This design was run with a modified .lib file in place of the original IHP SG13G2 PDK's. Gate delays, capacitances and power were changed (see the excerpt below), so these are not the results of the original IHP SG13G2. The PDK's .lef, .gds and wire RC files are unchanged.

### config.mk
export PLATFORM = ihp-sg13g2
export DESIGN_NAME = thread_fetch_sched
export DESIGN_NICKNAME = d
export VERILOG_FILES = /design/src/rtl/thread_fetch_sched.sv
export SDC_FILE = /design/constraint.sdc
export NUM_CORES = 1
export LEC_CHECK = 0
export BUFFER_PORTS_ARGS = -buffer_cell sg13g2_buf_1
export CORE_ASPECT_RATIO = 0.8
export CORE_UTILIZATION = 50
export DETAILED_ROUTE_END_ITERATION = 7
export LIB_FILES = /design/modified/sg13g2_stdcell_typ_1p20V_25C.lib
export PLACE_DENSITY = 0.7
export REMOVE_ABC_BUFFERS = 1
export SKIP_CTS_REPAIR_TIMING = 1
export SLEW_MARGIN = 20
export SYNTH_ARGS = -nofsm -noshare
export SYNTH_HDL_FRONTEND = slang
export SYNTH_SLANG_ARGS = --single-unit
export TNS_END_PERCENT = 20
### constraint.sdc
create_clock -name clk -period 2.1 [get_ports clk]
set_input_delay 0.315 -clock clk [delete_from_list [all_inputs] [get_ports clk]]
set_output_delay 0.315 -clock clk [all_outputs]
set_load 0.1 [all_outputs]
### src/rtl/thread_fetch_sched.sv
// thread_fetch_sched: per-thread PC file and round-robin fetch selector; FETCH_SKIP_STALLED_EN skips ineligible threads.
// One-cycle registered outputs; stallF freezes selection and outputs while redirect/halt still update thread state.
module thread_fetch_sched #(
  parameter int          NTHREADS  = 4,
  parameter logic [31:0] RESET_PC  = 32'h0000_0000,
  parameter logic [31:0] PC_STRIDE = 32'h0000_0100,
  localparam int         TW        = $clog2(NTHREADS)
) (
  input  logic                clk,
  input  logic                reset,
  input  logic                stallF,
  input  logic [NTHREADS-1:0] thread_ready,
  input  logic                redirect_valid,
  input  logic [TW-1:0]       redirect_tid,
  input  logic [31:0]         redirect_pc,
  input  logic                halt_valid,
  input  logic [TW-1:0]       halt_tid,
  output logic [31:0]         PCF,
  output logic [TW-1:0]       tidF,
  output logic                validF,
  output logic                all_halted
);

  logic [31:0]         pcQ [NTHREADS];
  logic [NTHREADS-1:0] activeQ;
  logic [TW-1:0]       rrQ;

  logic [NTHREADS-1:0] activeNext;
  logic [NTHREADS-1:0] eligible;
  logic [TW-1:0]       selTid;
  logic                selFound;
  logic                issue;
  logic                redirHitSel;
  logic [31:0]         issuePc;
  logic [TW-1:0]       rrNext;
`ifdef FETCH_SKIP_STALLED_EN
  logic [TW-1:0]       cand;
`endif

  // A same-cycle halt already removes the thread from this cycle's selection.
  always_comb begin
    activeNext = activeQ;
    if (halt_valid) begin
      activeNext[halt_tid] = 1'b0;
    end
    eligible = activeNext & thread_ready;
  end

  always_comb begin
    selTid   = rrQ;
    selFound = 1'b0;
`ifdef FETCH_SKIP_STALLED_EN
    cand = rrQ;
    for (int i = 0; i < NTHREADS; i++) begin
      cand = rrQ + TW'(i);
      if (!selFound && eligible[cand]) begin
        selFound = 1'b1;
        selTid   = cand;
      end
    end
`else
    selFound = eligible[rrQ];
`endif
  end

  always_comb begin
    issue       = !stallF && selFound;
    redirHitSel = redirect_valid && (redirect_tid == selTid);
    issuePc     = redirHitSel ? redirect_pc : pcQ[selTid];
    if (stallF) begin
      rrNext = rrQ;
    end else if (selFound) begin
      rrNext = selTid + TW'(1);
    end else begin
`ifdef FETCH_SKIP_STALLED_EN
      rrNext = rrQ;
`else
      rrNext = rrQ + TW'(1);
`endif
    end
  end

  always_ff @(posedge clk) begin
    if (reset) begin
      for (int i = 0; i < NTHREADS; i++) begin
        pcQ[i] <= RESET_PC + 32'(i) * PC_STRIDE;
      end
      activeQ    <= '1;
      rrQ        <= '0;
      PCF        <= RESET_PC;
      tidF       <= '0;
      validF     <= 1'b0;
      all_halted <= 1'b0;
    end else begin
      // The issue path already folds in a same-thread redirect, so it takes priority here.
      for (int i = 0; i < NTHREADS; i++) begin
        if (issue && (selTid == TW'(i))) begin
          pcQ[i] <= issuePc + 32'd4;
        end else if (redirect_valid && (redirect_tid == TW'(i))) begin
          pcQ[i] <= redirect_pc;
        end
      end
      activeQ    <= activeNext;
      rrQ        <= rrNext;
      all_halted <= ~|activeNext;
      if (!stallF) begin
        validF <= issue;
        if (issue) begin
          PCF  <= issuePc;
          tidF <= selTid;
        end
      end
    end
  end

endmodule

### ihp-sg13g2_excerpts/config.mk
# Excerpt of ihp-sg13g2/config.mk
# The design's config.mk overrides what is set with ?=.
export DONT_USE_CELLS += \
sg13g2_lgcp_1 \
sg13g2_sighold \
sg13g2_slgcp_1 \
sg13g2_dfrbp_2
export CORE_MARGIN ?= 17.5
export PLACE_DENSITY ?= 0.65
export MIN_ROUTING_LAYER    ?= Metal2
export MAX_ROUTING_LAYER    ?= Metal5
### ihp-sg13g2_excerpts/tech.lef
# Excerpt of ihp-sg13g2/lef/sg13g2_tech.lef
LAYER Metal1
  TYPE ROUTING ;
  DIRECTION HORIZONTAL ;
  PITCH 0.42 ;
  WIDTH 0.16 ;
END Metal1
LAYER Metal2
  TYPE ROUTING ;
  DIRECTION VERTICAL ;
  PITCH 0.48 ;
  WIDTH 0.20 ;
END Metal2
LAYER Metal3
  TYPE ROUTING ;
  DIRECTION HORIZONTAL ;
  PITCH 0.42 ;
  WIDTH 0.20 ;
END Metal3
LAYER Metal4
  TYPE ROUTING ;
  DIRECTION VERTICAL ;
  PITCH 0.48 ;
  WIDTH 0.20 ;
END Metal4
LAYER Metal5
  TYPE ROUTING ;
  DIRECTION HORIZONTAL ;
  PITCH 0.42 ;
  WIDTH 0.20 ;
END Metal5
# Excerpt of ihp-sg13g2/lef/sg13g2_stdcell.lef
SITE CoreSite
  CLASS CORE ;
  SIZE 0.48 BY 3.78 ;
END CoreSite
### ihp-sg13g2_excerpts/setRC.tcl
# Excerpt of ihp-sg13g2/setRC.tcl
# Resistance in kohm and capacitance in pF, per um of wire. Final timing uses extracted values instead.
set_layer_rc -layer Metal2 -resistance 2.53519E-03 -capacitance 1.69121E-04
set_layer_rc -layer Metal3 -resistance 1.54329E-03 -capacitance 1.82832E-04
set_layer_rc -layer Metal4 -resistance 6.31424E-04 -capacitance 1.66454E-04
set_layer_rc -layer Metal5 -resistance 6.84051E-04 -capacitance 8.57431E-05
set_wire_rc -signal -resistance 2.07259E-03 -capacitance 1.73072E-04
set_wire_rc -clock -resistance 2.48603E-03 -capacitance 1.44812E-04
### ihp-sg13g2_excerpts/modified/cells.lib
/* Modified .lib (not the original IHP SG13G2 values) */
/* An excerpt, not the whole library; the values are the modified ones that the flow read. It holds,
   for a selection of cell families, the type with the most instances after synthesis of the first
   run. It also covers part of the worst setup path after synthesis of the first run. Some of that
   path's arcs have their delay table, with only the index points near the path's slews and loads.
   Of an arc's conditions, only those that set its delay on the path are kept. Further tables are
   examples, with their first few index points only. Other cells, attributes and tables are omitted.
   */
/* /design/modified/sg13g2_stdcell_typ_1p20V_25C.lib (modified) */
library (sg13g2_stdcell_typ_1p20V_25C) {
  delay_model : table_lookup;
  capacitive_load_unit (1,pf);
  leakage_power_unit : "1pW";
  time_unit : "1ns";
  voltage_unit : "1V";
  input_threshold_pct_fall : 50;
  input_threshold_pct_rise : 50;
  nom_voltage : 1.2;
  output_threshold_pct_fall : 50;
  output_threshold_pct_rise : 50;
  slew_lower_threshold_pct_fall : 20;
  slew_lower_threshold_pct_rise : 20;
  slew_upper_threshold_pct_fall : 80;
  slew_upper_threshold_pct_rise : 80;
  power_lut_template (POWER_7x7ds1) {
    variable_1 : input_transition_time;
    variable_2 : total_output_net_capacitance;
  }
  lu_table_template (TIMING_DELAY_7x7ds1) {
    variable_1 : input_net_transition;
    variable_2 : total_output_net_capacitance;
  }
  power_lut_template (passive_POWER_7x1ds1) {
    variable_1 : input_transition_time;
  }
  cell (sg13g2_a21oi_1) {
    area : 9.072;
    cell_leakage_power : 81.2787;
    pin (Y) {
      direction : "output";
      function : "!((A1*A2)+B1)";
      timing () {
        related_pin : "A1";
        timing_sense : negative_unate;
        timing_type : combinational;
        cell_rise (TIMING_DELAY_7x7ds1) {
          index_1 ("0.0186, 0.0966, 0.174");
          index_2 ("0.001, 0.0234");
          values ( \
            "0.0281461, 0.107222", \
            "0.0435887, 0.126697", \
            "0.052042, 0.143071" \
          );
        }
      }
    }
    pin (A1) {
      direction : "input";
      capacitance : 0.00424963;
      rise_capacitance : 0.00421015;
      fall_capacitance : 0.00428911;
    }
    pin (A2) {
      direction : "input";
      capacitance : 0.00429978;
      rise_capacitance : 0.00436511;
      fall_capacitance : 0.00423446;
    }
    pin (B1) {
      direction : "input";
      capacitance : 0.00405839;
      rise_capacitance : 0.00415781;
      fall_capacitance : 0.00395898;
    }
  }
  cell (sg13g2_and2_1) {
    area : 9.072;
    cell_leakage_power : 88.0704;
    pin (X) {
      direction : "output";
      function : "(A*B)";
      timing () {
        related_pin : "A";
        timing_sense : positive_unate;
        timing_type : combinational;
        cell_rise (TIMING_DELAY_7x7ds1) {
          index_1 ("0.0186, 0.0966");
          index_2 ("0.001, 0.0234, 0.039");
          values ( \
            "0.0497231, 0.101311, 0.134089", \
            "0.0738654, 0.126184, 0.158904" \
          );
        }
      }
    }
    pin (A) {
      direction : "input";
      capacitance : 0.00272054;
      rise_capacitance : 0.00272248;
      fall_capacitance : 0.00271859;
    }
    pin (B) {
      direction : "input";
      capacitance : 0.00271365;
      rise_capacitance : 0.00277077;
      fall_capacitance : 0.00265653;
    }
  }
  cell (sg13g2_buf_1) {
    area : 7.2576;
    cell_leakage_power : 55.1585;
    pin (X) {
      direction : "output";
      function : "A";
      timing () {
        related_pin : "A";
        timing_sense : positive_unate;
        timing_type : combinational;
        cell_rise (TIMING_DELAY_7x7ds1) {
          index_1 ("0.0186, 0.0966, 0.174");
          index_2 ("0.0234, 0.039");
          values ( \
            "0.0876394, 0.120757", \
            "0.113413, 0.146585", \
            "0.129792, 0.162901" \
          );
        }
      }
    }
    pin (A) {
      direction : "input";
      capacitance : 0.00341772;
      rise_capacitance : 0.00346202;
      fall_capacitance : 0.00337342;
    }
  }
  cell (sg13g2_dfrbpq_1) {
    area : 48.9888;
    cell_leakage_power : 316.52;
    pin (Q) {
      direction : "output";
      function : "IQ";
      timing () {
        related_pin : "CLK";
        timing_sense : non_unate;
        timing_type : rising_edge;
        cell_rise (TIMING_DELAY_7x7ds1) {
          index_1 ("0.0186, 0.0966, 0.174");
          index_2 ("0.001, 0.0234, 0.039");
          values ( \
            "0.128176, 0.181676, 0.217195", \
            "0.158984, 0.212956, 0.24857", \
            "0.180033, 0.233905, 0.26951" \
          );
        }
      }
    }
    pin (CLK) {
      direction : "input";
      capacitance : 0.00315744;
      rise_capacitance : 0.00338506;
      fall_capacitance : 0.00289187;
      internal_power () {
        rise_power (passive_POWER_7x1ds1) {
          index_1 ("0.0186, 0.0966");
          values ( \
            "0.00695948, 0.00671611" \
          );
        }
      }
    }
    pin (D) {
      direction : "input";
      capacitance : 0.00161837;
      rise_capacitance : 0.00160686;
      fall_capacitance : 0.00162988;
    }
    pin (RESET_B) {
      direction : "input";
      capacitance : 0.00579879;
      rise_capacitance : 0.00581011;
      fall_capacitance : 0.00578935;
    }
    ff (IQ,IQN) {
      clear : "RESET_B'";
      clocked_on : "CLK";
      next_state : "D";
    }
  }
  cell (sg13g2_inv_1) {
    area : 5.4432;
    cell_leakage_power : 30.8716;
    pin (Y) {
      direction : "output";
      function : "!(A)";
      timing () {
        related_pin : "A";
        timing_sense : negative_unate;
        timing_type : combinational;
        cell_rise (TIMING_DELAY_7x7ds1) {
          index_1 ("0.0186, 0.0966");
          index_2 ("0.001, 0.0234, 0.039");
          values ( \
            "0.0135727, 0.056032, 0.0845704", \
            "0.02629, 0.0840701, 0.113746" \
          );
        }
      }
    }
    pin (A) {
      direction : "input";
      capacitance : 0.00289612;
      rise_capacitance : 0.00294839;
      fall_capacitance : 0.00284387;
    }
  }
  cell (sg13g2_mux2_1) {
    area : 18.144;
    cell_leakage_power : 118.243;
    pin (X) {
      direction : "output";
      function : "(!S*A0)+(S*A1)";
      timing () {
        related_pin : "S";
        timing_sense : negative_unate;
        timing_type : combinational;
        when : "(A0 * !A1)";
        cell_rise (TIMING_DELAY_7x7ds1) {
          index_1 ("0.0186, 0.0966");
          index_2 ("0.001, 0.0234");
          values ( \
            "0.0762709, 0.121971", \
            "0.0982496, 0.144018" \
          );
        }
      }
      internal_power () {
        related_pin : "S";
        rise_power (POWER_7x7ds1) {
          index_1 ("0.0186, 0.0966");
          index_2 ("0.001, 0.0234");
          values ( \
            "0.00780602, 0.00813334", \
            "0.00772747, 0.00803819" \
          );
        }
      }
    }
    pin (A0) {
      direction : "input";
      capacitance : 0.00369813;
      rise_capacitance : 0.0037546;
      fall_capacitance : 0.00364165;
    }
    pin (A1) {
      direction : "input";
      capacitance : 0.00383653;
      rise_capacitance : 0.00389278;
      fall_capacitance : 0.00378029;
    }
    pin (S) {
      direction : "input";
      capacitance : 0.00671691;
      rise_capacitance : 0.00677846;
      fall_capacitance : 0.00665536;
    }
  }
  cell (sg13g2_nand2_1) {
    area : 7.2576;
    cell_leakage_power : 53.6221;
    pin (Y) {
      direction : "output";
      function : "!(A*B)";
    }
    pin (A) {
      direction : "input";
      capacitance : 0.00380943;
      rise_capacitance : 0.00386448;
      fall_capacitance : 0.00375437;
    }
    pin (B) {
      direction : "input";
      capacitance : 0.00393112;
      rise_capacitance : 0.00408676;
      fall_capacitance : 0.00377546;
    }
  }
  cell (sg13g2_nand4_1) {
    area : 10.8864;
    pin (Y) {
      direction : "output";
      function : "!(A*B*C*D)";
      timing () {
        related_pin : "C";
        timing_sense : negative_unate;
        timing_type : combinational;
        cell_fall (TIMING_DELAY_7x7ds1) {
          index_1 ("0.0966, 0.174, 0.3294");
          index_2 ("0.001, 0.0234");
          values ( \
            "0.0859688, 0.235424", \
            "0.100666, 0.256799", \
            "0.122374, 0.295193" \
          );
        }
      }
    }
    pin (A) {
      direction : "input";
      capacitance : 0.00378976;
      rise_capacitance : 0.00383126;
      fall_capacitance : 0.00374825;
    }
    pin (B) {
      direction : "input";
      capacitance : 0.00397365;
      rise_capacitance : 0.00410121;
      fall_capacitance : 0.00384607;
    }
    pin (C) {
      direction : "input";
      capacitance : 0.00399837;
      rise_capacitance : 0.00414271;
      fall_capacitance : 0.00385403;
    }
    pin (D) {
      direction : "input";
      capacitance : 0.00395913;
      rise_capacitance : 0.00412008;
      fall_capacitance : 0.00379819;
    }
  }
  cell (sg13g2_nor2_1) {
    area : 7.2576;
    cell_leakage_power : 36.4863;
    pin (Y) {
      direction : "output";
      function : "!(A+B)";
      internal_power () {
        related_pin : "B";
        rise_power (POWER_7x7ds1) {
          index_1 ("0.0186, 0.0966, 0.174");
          index_2 ("0.001, 0.0234");
          values ( \
            "0.00161027, 0.00191146", \
            "0.00155014, 0.00172886", \
            "0.00166122, 0.00171292" \
          );
        }
      }
    }
    pin (A) {
      direction : "input";
      capacitance : 0.003588;
      rise_capacitance : 0.00355437;
      fall_capacitance : 0.00362163;
    }
    pin (B) {
      direction : "input";
      capacitance : 0.00344449;
      rise_capacitance : 0.00353147;
      fall_capacitance : 0.0033575;
    }
  }
  cell (sg13g2_nor4_2) {
    area : 21.7728;
    pin (Y) {
      direction : "output";
      function : "!(A+B+C+D)";
      timing () {
        related_pin : "A";
        timing_sense : negative_unate;
        timing_type : combinational;
        cell_rise (TIMING_DELAY_7x7ds1) {
          index_1 ("0.0186, 0.0966, 0.174");
          index_2 ("0.001, 0.0468");
          values ( \
            "0.105644, 0.366808", \
            "0.129827, 0.391514", \
            "0.145648, 0.410071" \
          );
        }
      }
    }
    pin (A) {
      direction : "input";
      capacitance : 0.00679548;
      rise_capacitance : 0.00671697;
      fall_capacitance : 0.00687397;
    }
    pin (B) {
      direction : "input";
      capacitance : 0.00674625;
      rise_capacitance : 0.00672578;
      fall_capacitance : 0.00676671;
    }
    pin (C) {
      direction : "input";
      capacitance : 0.00669303;
      rise_capacitance : 0.00672618;
      fall_capacitance : 0.00665988;
    }
    pin (D) {
      direction : "input";
      capacitance : 0.00653008;
      rise_capacitance : 0.00674804;
      fall_capacitance : 0.00631213;
    }
  }
  cell (sg13g2_o21ai_1) {
    area : 9.072;
    cell_leakage_power : 51.9224;
    pin (Y) {
      direction : "output";
      function : "!((A1+A2)*B1)";
      timing () {
        related_pin : "A2";
        timing_sense : negative_unate;
        timing_type : combinational;
        cell_fall (TIMING_DELAY_7x7ds1) {
          index_1 ("0.0966, 0.174, 0.3294");
          index_2 ("0.001, 0.0234");
          values ( \
            "0.0569347, 0.153554", \
            "0.0684969, 0.179863", \
            "0.0821746, 0.22223" \
          );
        }
      }
    }
    pin (A1) {
      direction : "input";
      capacitance : 0.00509104;
      rise_capacitance : 0.00523091;
      fall_capacitance : 0.00495117;
    }
    pin (A2) {
      direction : "input";
      capacitance : 0.00504431;
      rise_capacitance : 0.00532659;
      fall_capacitance : 0.00476203;
    }
    pin (B1) {
      direction : "input";
      capacitance : 0.00484654;
      rise_capacitance : 0.00498243;
      fall_capacitance : 0.00471066;
    }
  }
  cell (sg13g2_or3_1) {
    area : 12.7008;
    cell_leakage_power : 79.2499;
    pin (X) {
      direction : "output";
      function : "(A+B+C)";
      timing () {
        related_pin : "A";
        timing_sense : positive_unate;
        timing_type : combinational;
        cell_rise (TIMING_DELAY_7x7ds1) {
          index_1 ("0.0186, 0.0966, 0.174");
          index_2 ("0.001, 0.0234");
          values ( \
            "0.0477717, 0.0978258", \
            "0.0780271, 0.128373", \
            "0.0985969, 0.149751" \
          );
        }
      }
    }
    pin (A) {
      direction : "input";
      capacitance : 0.00347627;
      rise_capacitance : 0.00349045;
      fall_capacitance : 0.0034621;
    }
    pin (B) {
      direction : "input";
      capacitance : 0.00338702;
      rise_capacitance : 0.00343627;
      fall_capacitance : 0.00333778;
    }
    pin (C) {
      direction : "input";
      capacitance : 0.00322013;
      rise_capacitance : 0.00334918;
      fall_capacitance : 0.00309109;
    }
  }
  cell (sg13g2_tiehi) {
    area : 7.2576;
    cell_leakage_power : 32.517;
    pin (L_HI) {
      direction : "output";
      function : "1";
    }
  }
  cell (sg13g2_xnor2_1) {
    area : 14.5152;
    cell_leakage_power : 148.023;
    pin (Y) {
      direction : "output";
      function : "!(A^B)";
    }
    pin (A) {
      direction : "input";
      capacitance : 0.00832025;
      rise_capacitance : 0.00836937;
      fall_capacitance : 0.00827113;
    }
    pin (B) {
      direction : "input";
      capacitance : 0.0075307;
      rise_capacitance : 0.00756222;
      fall_capacitance : 0.00749917;
    }
  }
  cell (sg13g2_xor2_1) {
    area : 14.5152;
    pin (X) {
      direction : "output";
      function : "(A^B)";
      timing () {
        related_pin : "A";
        timing_sense : non_unate;
        timing_type : combinational;
        cell_rise (TIMING_DELAY_7x7ds1) {
          index_1 ("0.174, 0.3294");
          index_2 ("0.001, 0.0234");
          values ( \
            "0.101704, 0.244081", \
            "0.123925, 0.291644" \
          );
        }
      }
    }
    pin (A) {
      direction : "input";
      capacitance : 0.008503;
      rise_capacitance : 0.0086042;
      fall_capacitance : 0.00840178;
    }
    pin (B) {
      direction : "input";
      capacitance : 0.0076007;
      rise_capacitance : 0.00772082;
      fall_capacitance : 0.00748059;
    }
  }
}
The following results are with the modified .lib, not the original.
== Use of the excerpt's cells after synthesis of the first run ==
{| class="wikitable"
|+ Cells by type
! cell !! count !! area (µm²)
|-
| dfrbpq_1 || 172 || 8426.1
|-
| nor2_1 || 149 || 1081.4
|-
| mux2_1 || 82 || 1487.8
|-
| buf_1 || 81 || 587.9
|-
| o21ai_1 || 78 || 707.6
|-
| nand2_1 || 69 || 500.8
|-
| a21oi_1 || 65 || 589.7
|-
| and2_1 || 21 || 190.5
|-
| xnor2_1 || 20 || 290.3
|-
| inv_1 || 18 || 98.0
|-
| xor2_1 || 14 || 203.2
|-
| nand4_1 || 7 || 76.2
|-
| nor4_2 || 1 || 21.8
|-
| or3_1 || 1 || 12.7
|-
| tiehi || 1 || 7.3
|-
| types not in the excerpt (18) || 244 || 3570.2
|-
| total || 1023 || 17851.4
|}

== Slew, load and delay along the worst setup path after synthesis of the first run ==
OpenSTA, ideal clock, no wires.

* Kind: input-to-reg
* Arrival at the input port: 0.3150 ns

{| class="wikitable"
|+ Arcs
! cell !! arc !! transitions !! input slew (ns) !! fanout !! output load (pF) !! cell delay (ns)
|-
| xnor2_1 || B -> Y || fall -> rise || 0.0000 || 6 || 0.0234 || 0.1666
|-
| nand3_1 || C -> Y || rise -> fall || 0.2132 || 1 || 0.0039 || 0.1032
|-
| buf_2 || A -> X || fall -> fall || 0.0663 || 6 || 0.0372 || 0.1006
|-
| mux2_1 || S -> X || fall -> rise || 0.0522 || 1 || 0.0035 || 0.0908
|-
| buf_1 || A -> X || rise -> rise || 0.0224 || 6 || 0.0328 || 0.1089
|-
| nand3_1 || C -> Y || rise -> fall || 0.1077 || 4 || 0.0173 || 0.1546
|-
| nor4_2 || A -> Y || fall -> rise || 0.1482 || 3 || 0.0123 || 0.2051
|-
| nand4_1 || C -> Y || rise -> fall || 0.1643 || 4 || 0.0198 || 0.2290
|-
| xor2_1 || A -> X || fall -> rise || 0.2068 || 4 || 0.0194 || 0.2276
|-
| o21ai_1 || A2 -> Y || rise -> fall || 0.1919 || 1 || 0.0016 || 0.0733
|}

* Arrival: 1.7749 ns
* Required time: 1.9966 ns
* Path slack: 0.2217 ns

The following results are with the modified .lib, not the original.
==> results.rst, run 1 <==
.. list-table::
   :header-rows: 1

   * - Metric
     - Value
   * - Post-detailed-placement half-perimeter wirelength
     - 31250 µm
   * - Syn Std Cell Area
     - 17850 µm²
   * - Clock skew after layout
     - 0.007800 ns
   * - Worst Setup Start Kind
     - flop
   * - Metal3 routed wirelength
     - 18640 µm
   * - Capture instance of the worst register-to-register path
     - pcQ[1][31]
   * - Worst Path Arrival
     - 2.23 ns
   * - Final Hold Slack
     - 0.1656 ns
   * - Layout filler cell count
     - 1874
   * - Largest fanout of any net on the critical path
     - 8
   * - Commonest cells post-synth
     - dfrbpq_1, nor2_1, mux2_1
   * - DRT Metal2 WL
     - 20340 µm
   * - Sequential element share of the synthesized area
     - 47.20%
   * - Number of antenna violations at the first check in global routing
     - 0
   * - Remaining routing DRC violations
     - 0
   * - Clock transition at the register clock pins on the worst setup and hold paths after CTS
     - 0.02 ns
   * - Aggregate global-route resource usage
     - 10.76%
   * - Setup repair after global routing missed its margin
     - false
   * - Via density per instance
     - 6.240
   * - Final worst-path setup slack
     - 0.09542 ns
   * - Pins over their fanout limit
     - 1
   * - F_max
     - 498.9 MHz
   * - Starting density of the core
     - 50.94%
   * - Mean instance size in the synthesized netlist
     - 17.45 µm²
   * - Area overhead of the layout relative to synthesis
     - 19.42%
   * - Count of synthesis-stage warnings from yosys
     - 1
   * - Unique masters post-synth
     - 33
   * - Largest area contributor in the netlist
     - dfrbpq_1
   * - Maximum buffer depth of the clock tree
     - 3
   * - Period utilisation layout
     - 95.46%
   * - Vias
     - 8487
   * - Total die area
     - 50240 µm²
   * - Worst-case reg-to-reg path depth
     - 9
   * - Share of the synthesized area in the top cell type
     - 47.20%
   * - Metal4 layer wire length in the routed design
     - 1541 µm
   * - Fraction of final layout cells sized beyond drive strength 1
     - 5.221%
   * - Worst setup slack before clock tree synthesis
     - -0.1028 ns
   * - Clock insertion delay at the later pin of the skew report
     - 0.33 ns
   * - Reported max-cap violation count
     - 0
   * - Worst Setup Path Type
     - flop to flop
   * - Core Region
     - 35050 µm²
   * - Largest cells by area after synthesis
     - dfrbpq_1, mux2_1, mux4_1
   * - Count of mapped cells out of synthesis
     - 1023
   * - Power density over the cells
     - 377.7 nW/µm²
   * - GPL Wtd Cong
     - 0.4805
   * - # port buffers
     - 80
   * - Total grt overflow
     - 0
   * - CP Data Required Time
     - 2.33 ns
   * - Antenna diode instance count
     - 0
   * - Min-delay worst type
     - primary input to flop
   * - Die Ht
     - 204.0 µm
   * - Prevailing post-synth register cell
     - dfrbpq_1
   * - Synthesis-stage register bit count
     - 172
   * - Die Width
     - 246.3 µm
   * - Leading cell type by number of instances after synthesis
     - dfrbpq_1
   * - Worst setup path endpoint
     - pcQ[1][31]
   * - CTS tree
     - done
   * - IO Count
     - 81
   * - Final Hold Fails
     - 0
   * - Number of global-route vias before repair
     - 8801
   * - Run status
     - complete, but fails checks
   * - Num CTS Buffers
     - 49
   * - Pin count of the biggest net entering global routing
     - 17
   * - Final setup violation count
     - 0
   * - Leakage power summed over all cells
     - 533.9 nW
   * - Layout Nets
     - 1395
   * - Average routed wire per standard cell
     - 29.81 µm
   * - CTS root buf
     - buf_8
   * - Number of DRC violations after detailed-routing iteration 0
     - 586
   * - Clock sinks
     - 172
   * - Critical path capture point type
     - flop
   * - Detail Route Antenna Nets
     - 0
   * - Routed wire length
     - 40550 µm
   * - Slew headroom
     - 83.38%
   * - Count of TritonRoute iterations in the first routing pass
     - 5
   * - Standard-cell rows
     - 44
   * - Count of H-tree levels built during CTS
     - 5
   * - FF-to-FF setup slack
     - 0.1 ns
   * - Worst voltage drop across the vdd grid
     - 0.01447 V
   * - Violated checks
     - max-fanout violations
   * - Total count of max-transition violations in the final report
     - 0
   * - First-pass GRT wire length
     - 62910 µm
   * - Slew @ Worst Pin
     - 0.4168 ns
   * - Total power after layout
     - 8.054 mW
   * - Clock period minus worst slack
     - 2.005 ns
   * - Tap cells
     - 0
## state kept, by name, indices dropped and copies added (netlist names), named ones only
register    count
rrQ             2
tidF            2
validF          1
all_halted      1
activeQ         4
PCF            32
pcQ           128
## cell usage in the layout (no fill, tap or decap), drive strengths merged
cell type  netlist  routed
buf             95     261
dfrbpq         172     172
tiehi            1     172
nor2           150     150
mux2            82      82
o21ai           78      78
nand2           69      69
a21oi           65      65
a22oi           62      62
nor3            59      59
mux4            32      32
nand3           30      30
and2            21      21
xnor2           20      20
inv             18      18
xor2            14      14
and3             9       9
a21o             9       9
nor4             9       9
a221oi           8       8
nand4            7       7
and4             5       5
nand3b           3       3
nor2b            2       2
or3              1       1
or2              1       1
nand2b           1       1
## logic make-up (layout without fill, tap and decap cells)
kind of cell	count (synthesis)	count (layout)	synth area share [%]
other	1	172	0.04066
buffers and inverters	113	279	5.417
muxes	114	114	15.16
and+or+nand+nor	367	367	17.09
AOI/OAI and AO/OA	222	222	12.33
xor gates and xnor gates	34	34	2.765
DFF	172	172	47.20
## where the power goes
part / total (mW) / internal, mW / switching (mW)
Sequential: 2.99 / 2.92 / 0.0673
Combinational: 1.10 / 0.327 / 0.775
Clock: 3.96 / 2.61 / 1.35
## critical path, cell delays in order (launching register included)
cell and delay, ns:
dfrbpq_1 0.20, buf_2 0.22, mux4_1 0.19, nand3_1 0.12, o21ai_1 0.19, nand3_1 0.20, nor4_2 0.21, nand4_1 0.22
xor2_1 0.27, o21ai_1 0.08
## through the flow
stage | TNS [ns] | instance area (µm²) | std cells | util, %
6_report | 0 | 21320 | 1360 | 60.84
3_3_place_gp | -0.07598 | 19720 | 1298 | 56.27
2_1_floorplan | -115.79 | 18230 | 1099 | -
4_1_cts | 0 | 21310 | 1359 | 60.81
3_5_place_dp | -0.7821 | 19720 | 1298 | 56.27
5_1_grt | 0 | 21320 | 1360 | 60.84
## layer usage
metal | GRT usage (%) | vias to the layer above | share of wire, %
Metal1 | - | 4315 | -
Metal2 | 26.07 | 3919 | 50
Metal3 | 17.69 | 247 | 46
Metal4 | 0.1751 | 6 | 3.8
Metal5 | 0 | - | 0.052
## worst min path at each step
stage	slack [ns]	endpoint	from	depth (start not counted)
after floorplan	0.21	pcQ[1][8]	pcQ[1][8]	2
after global placement	0.22	pcQ[3][8]	pcQ[3][8]	2
after detailed placement	0.23	pcQ[3][8]	pcQ[3][8]	2
after CTS	0.15	all_halted	halt_valid	3
after global routing	0.15	pcQ[1][1]	redirect_pc[1]	3
final	0.17	pcQ[1][1]	redirect_pc[1]	3
## layout make-up
type,count,area (µm²),area share [%]
inverters,18,97.98,0.4595
tie cells,172,1248,5.855
multi-input cells,737,8453,39.65
flip-flops and latches,172,8426,39.52
repair buffers,200,1504,7.055
clock buffers,61,1591,7.463
Power figures use the tool's default switching activity.
==> inputs of run 2 (changes only) <==
==> constraint.sdc (replaced) <==
create_clock -name clk -period 2.1 [get_ports clk]
set_input_delay 0.42 -clock clk [delete_from_list [all_inputs] [get_ports clk]]
set_output_delay 0.42 -clock clk [all_outputs]
set_load 0.1 [all_outputs]
The following results are with the modified .lib, not the original.
==> results.rst, run 2 (synthesis results as in run 1) <==
.. list-table::
   :header-rows: 1

   * - Metric
     - Value
   * - Run status
     - complete, but fails checks
   * - Violated checks
     - max-fanout violations
   * - Num CTS Buffers
     - 49
   * - Number of global-route vias before repair
     - 8738
   * - Highest-utilization routing layer at the global route stage
     - Metal2
   * - Starting density of the core
     - 50.94%
   * - Buf/Inv on CP
     - 2
   * - Fraction of final layout cells sized beyond drive strength 1
     - 5.279%
   * - Average routed wire per standard cell
     - 29.84 µm
   * - Min-delay worst type
     - flop to flop
   * - Count of H-tree levels built during CTS
     - 5
   * - Critical path capture point type
     - flop
   * - Die Width
     - 246.3 µm
   * - Leakage power summed over all cells
     - 539.8 nW
   * - Largest Register
     - pcQ
   * - Period utilisation layout
     - 94.58%
   * - GPL Wtd Cong
     - 0.4794
   * - Worst stage delay on the critical path
     - 0.27 ns
   * - Reported max-cap violation count
     - 0
   * - Count of TritonRoute iterations in the first routing pass
     - 4
   * - Detail Route Antenna Nets
     - 0
   * - Max reg flops
     - 128
   * - Worst Setup Start Kind
     - flop
   * - Most common cell type on the critical path
     - buf_4
   * - Final Hold Slack
     - 0.2300 ns
   * - Standard-cell rows
     - 44
   * - Final std cells w/o fill
     - 1364
   * - Layout Nets
     - 1399
   * - Final-layout setup total negative slack
     - 0 ns
   * - Metal3 capacity usage during global routing
     - 17.67%
   * - Worst Path Arrival
     - 2.21 ns
   * - Total die area
     - 50240 µm²
   * - Leading cell type in the layout, fill and taps excluded
     - buf_1
   * - CTS tree
     - done
   * - Commonest cells after routing, fill and taps aside
     - buf_1, dfrbpq_1, tiehi, nor2_1, mux2_1
   * - Category of cells accounting for the largest share of critical-path delay
     - simple AND/OR/NAND/NOR gates
   * - Antenna diode instance count
     - 0
   * - Vias
     - 8564
   * - Post-route core utilization
     - 61.04%
   * - Slew @ Worst Pin
     - 0.4166 ns
   * - # port buffers
     - 80
   * - Clock sinks
     - 172
   * - Clock period minus worst slack
     - 1.986 ns
   * - F_max
     - 503.5 MHz
   * - Slowest stage cell, crit path
     - dfrbpq_1
   * - Number of DRC violations after detailed-routing iteration 0
     - 470
   * - Die Ht
     - 204.0 µm
   * - CP Data Required Time
     - 2.32 ns
   * - Setup repair after global routing missed its margin
     - false
   * - Total grt overflow
     - 0
   * - Worst Setup Path Type
     - flop to flop
   * - Placed insts
     - 1303
   * - Cell breakdown of the critical path
     - buf_4 -> buf_4 -> mux4_1 -> mux2_1 -> nand3_1 -> nor4_2 -> nand4_1 -> xor2_1 -> o21ai_1
   * - Power density over the cells
     - 376.9 nW/µm²
   * - Largest fanout of any net on the critical path
     - 8
   * - Pins over their fanout limit
     - 1
   * - Via density per instance
     - 6.279
   * - Total count of max-transition violations in the final report
     - 0
   * - Worst voltage drop across the vdd grid
     - 0.004403 V
   * - Aggregate global-route resource usage
     - 10.71%
   * - Area overhead of the layout relative to synthesis
     - 19.82%
   * - Slew headroom
     - 83.38%
   * - Clock insertion delay at the later pin of the skew report
     - 0.33 ns
   * - IO Count
     - 81
   * - Clock transition at the register clock pins on the worst setup and hold paths after CTS
     - 0.02 ns
   * - CTS root buf
     - buf_8
   * - Routed wire length
     - 40710 µm
   * - Metal4 global-route usage
     - 0.08756%
   * - Metal2 track utilization from global routing
     - 25.98%
   * - Final Hold Fails
     - 0
   * - Maximum buffer depth of the clock tree
     - 3
   * - Core Region
     - 35050 µm²
   * - Tap cells
     - 0
   * - Largest regs
     - pcQ (128), PCF (32), activeQ (4)
   * - Final setup violation count
     - 0
   * - First-pass GRT wire length
     - 62250 µm
   * - Total power after layout
     - 8.064 mW
   * - Clock skew after layout
     - 0.007306 ns
   * - Number of antenna violations at the first check in global routing
     - 0
   * - Remaining routing DRC violations
     - 0
   * - Pin count of the biggest net entering global routing
     - 17
   * - Post-detailed-placement half-perimeter wirelength
     - 30800 µm
run 2: cell count changes in the layout (fill, tap and decap cells not counted):
cell,change
buf_4,+2
buf_8,+2
buf_1,+3
buf_2,-3
run 2: worst reg2reg max path: cells and delay by family, from the launching register on:
family / cells / stage delay, ns
simple gates: 3 / 0.66
compound gates: 1 / 0.08
mux: 2 / 0.27
buf+inv: 2 / 0.36
flops: 1 / 0.27
xor+xnor: 1 / 0.26
run 2: cell type report:
class,instances,area [µm²]
fillers,1815,13660
multi-input cells,737,8453
flip-flops and latches,172,8426
clock buffers,61,1591
repair buffers,204,1575
tie cells,172,1248
inverters,18,97.98
run 2: per-stage QoR:
step	worst slack, ns	instance area (µm²)
after detailed placement	-0.03033	19800
final	0.1139	21390
after floorplan	-1.336	18230
after global placement	0.004041	19800
after CTS	0.1597	21390
after global routing	0.02239	21390
run 2: path summary, 6_finish.rpt:
| path | slack, ns | to | cells past startpoint | startpoint |
|---|---|---|---|---|
| setup reg to reg | 0.11 | pcQ[3][31] | 9 | flop |
| hold / removal | 0.23 | pcQ[3][8] | 2 | pcQ[3][8] |
| hold reg to reg | 0.23 | pcQ[3][8] | 2 | pcQ[3][8] |
| setup / recovery | 0.11 | pcQ[3][31] | 9 | flop |
run 2: routing by layer:
| metal | part of all wire [%] | wire, µm |
|---|---|---|
| Metal5 | 0.088 | 36 |
| Metal4 | 3.9 | 1588 |
| Metal3 | 46 | 18920 |
| Metal2 | 50 | 20160 |
run 2: power breakdown:
part	internal (mW)	switching [mW]
combinational	0.332	0.778
sequential	2.92	0.0681
clock	2.61	1.35
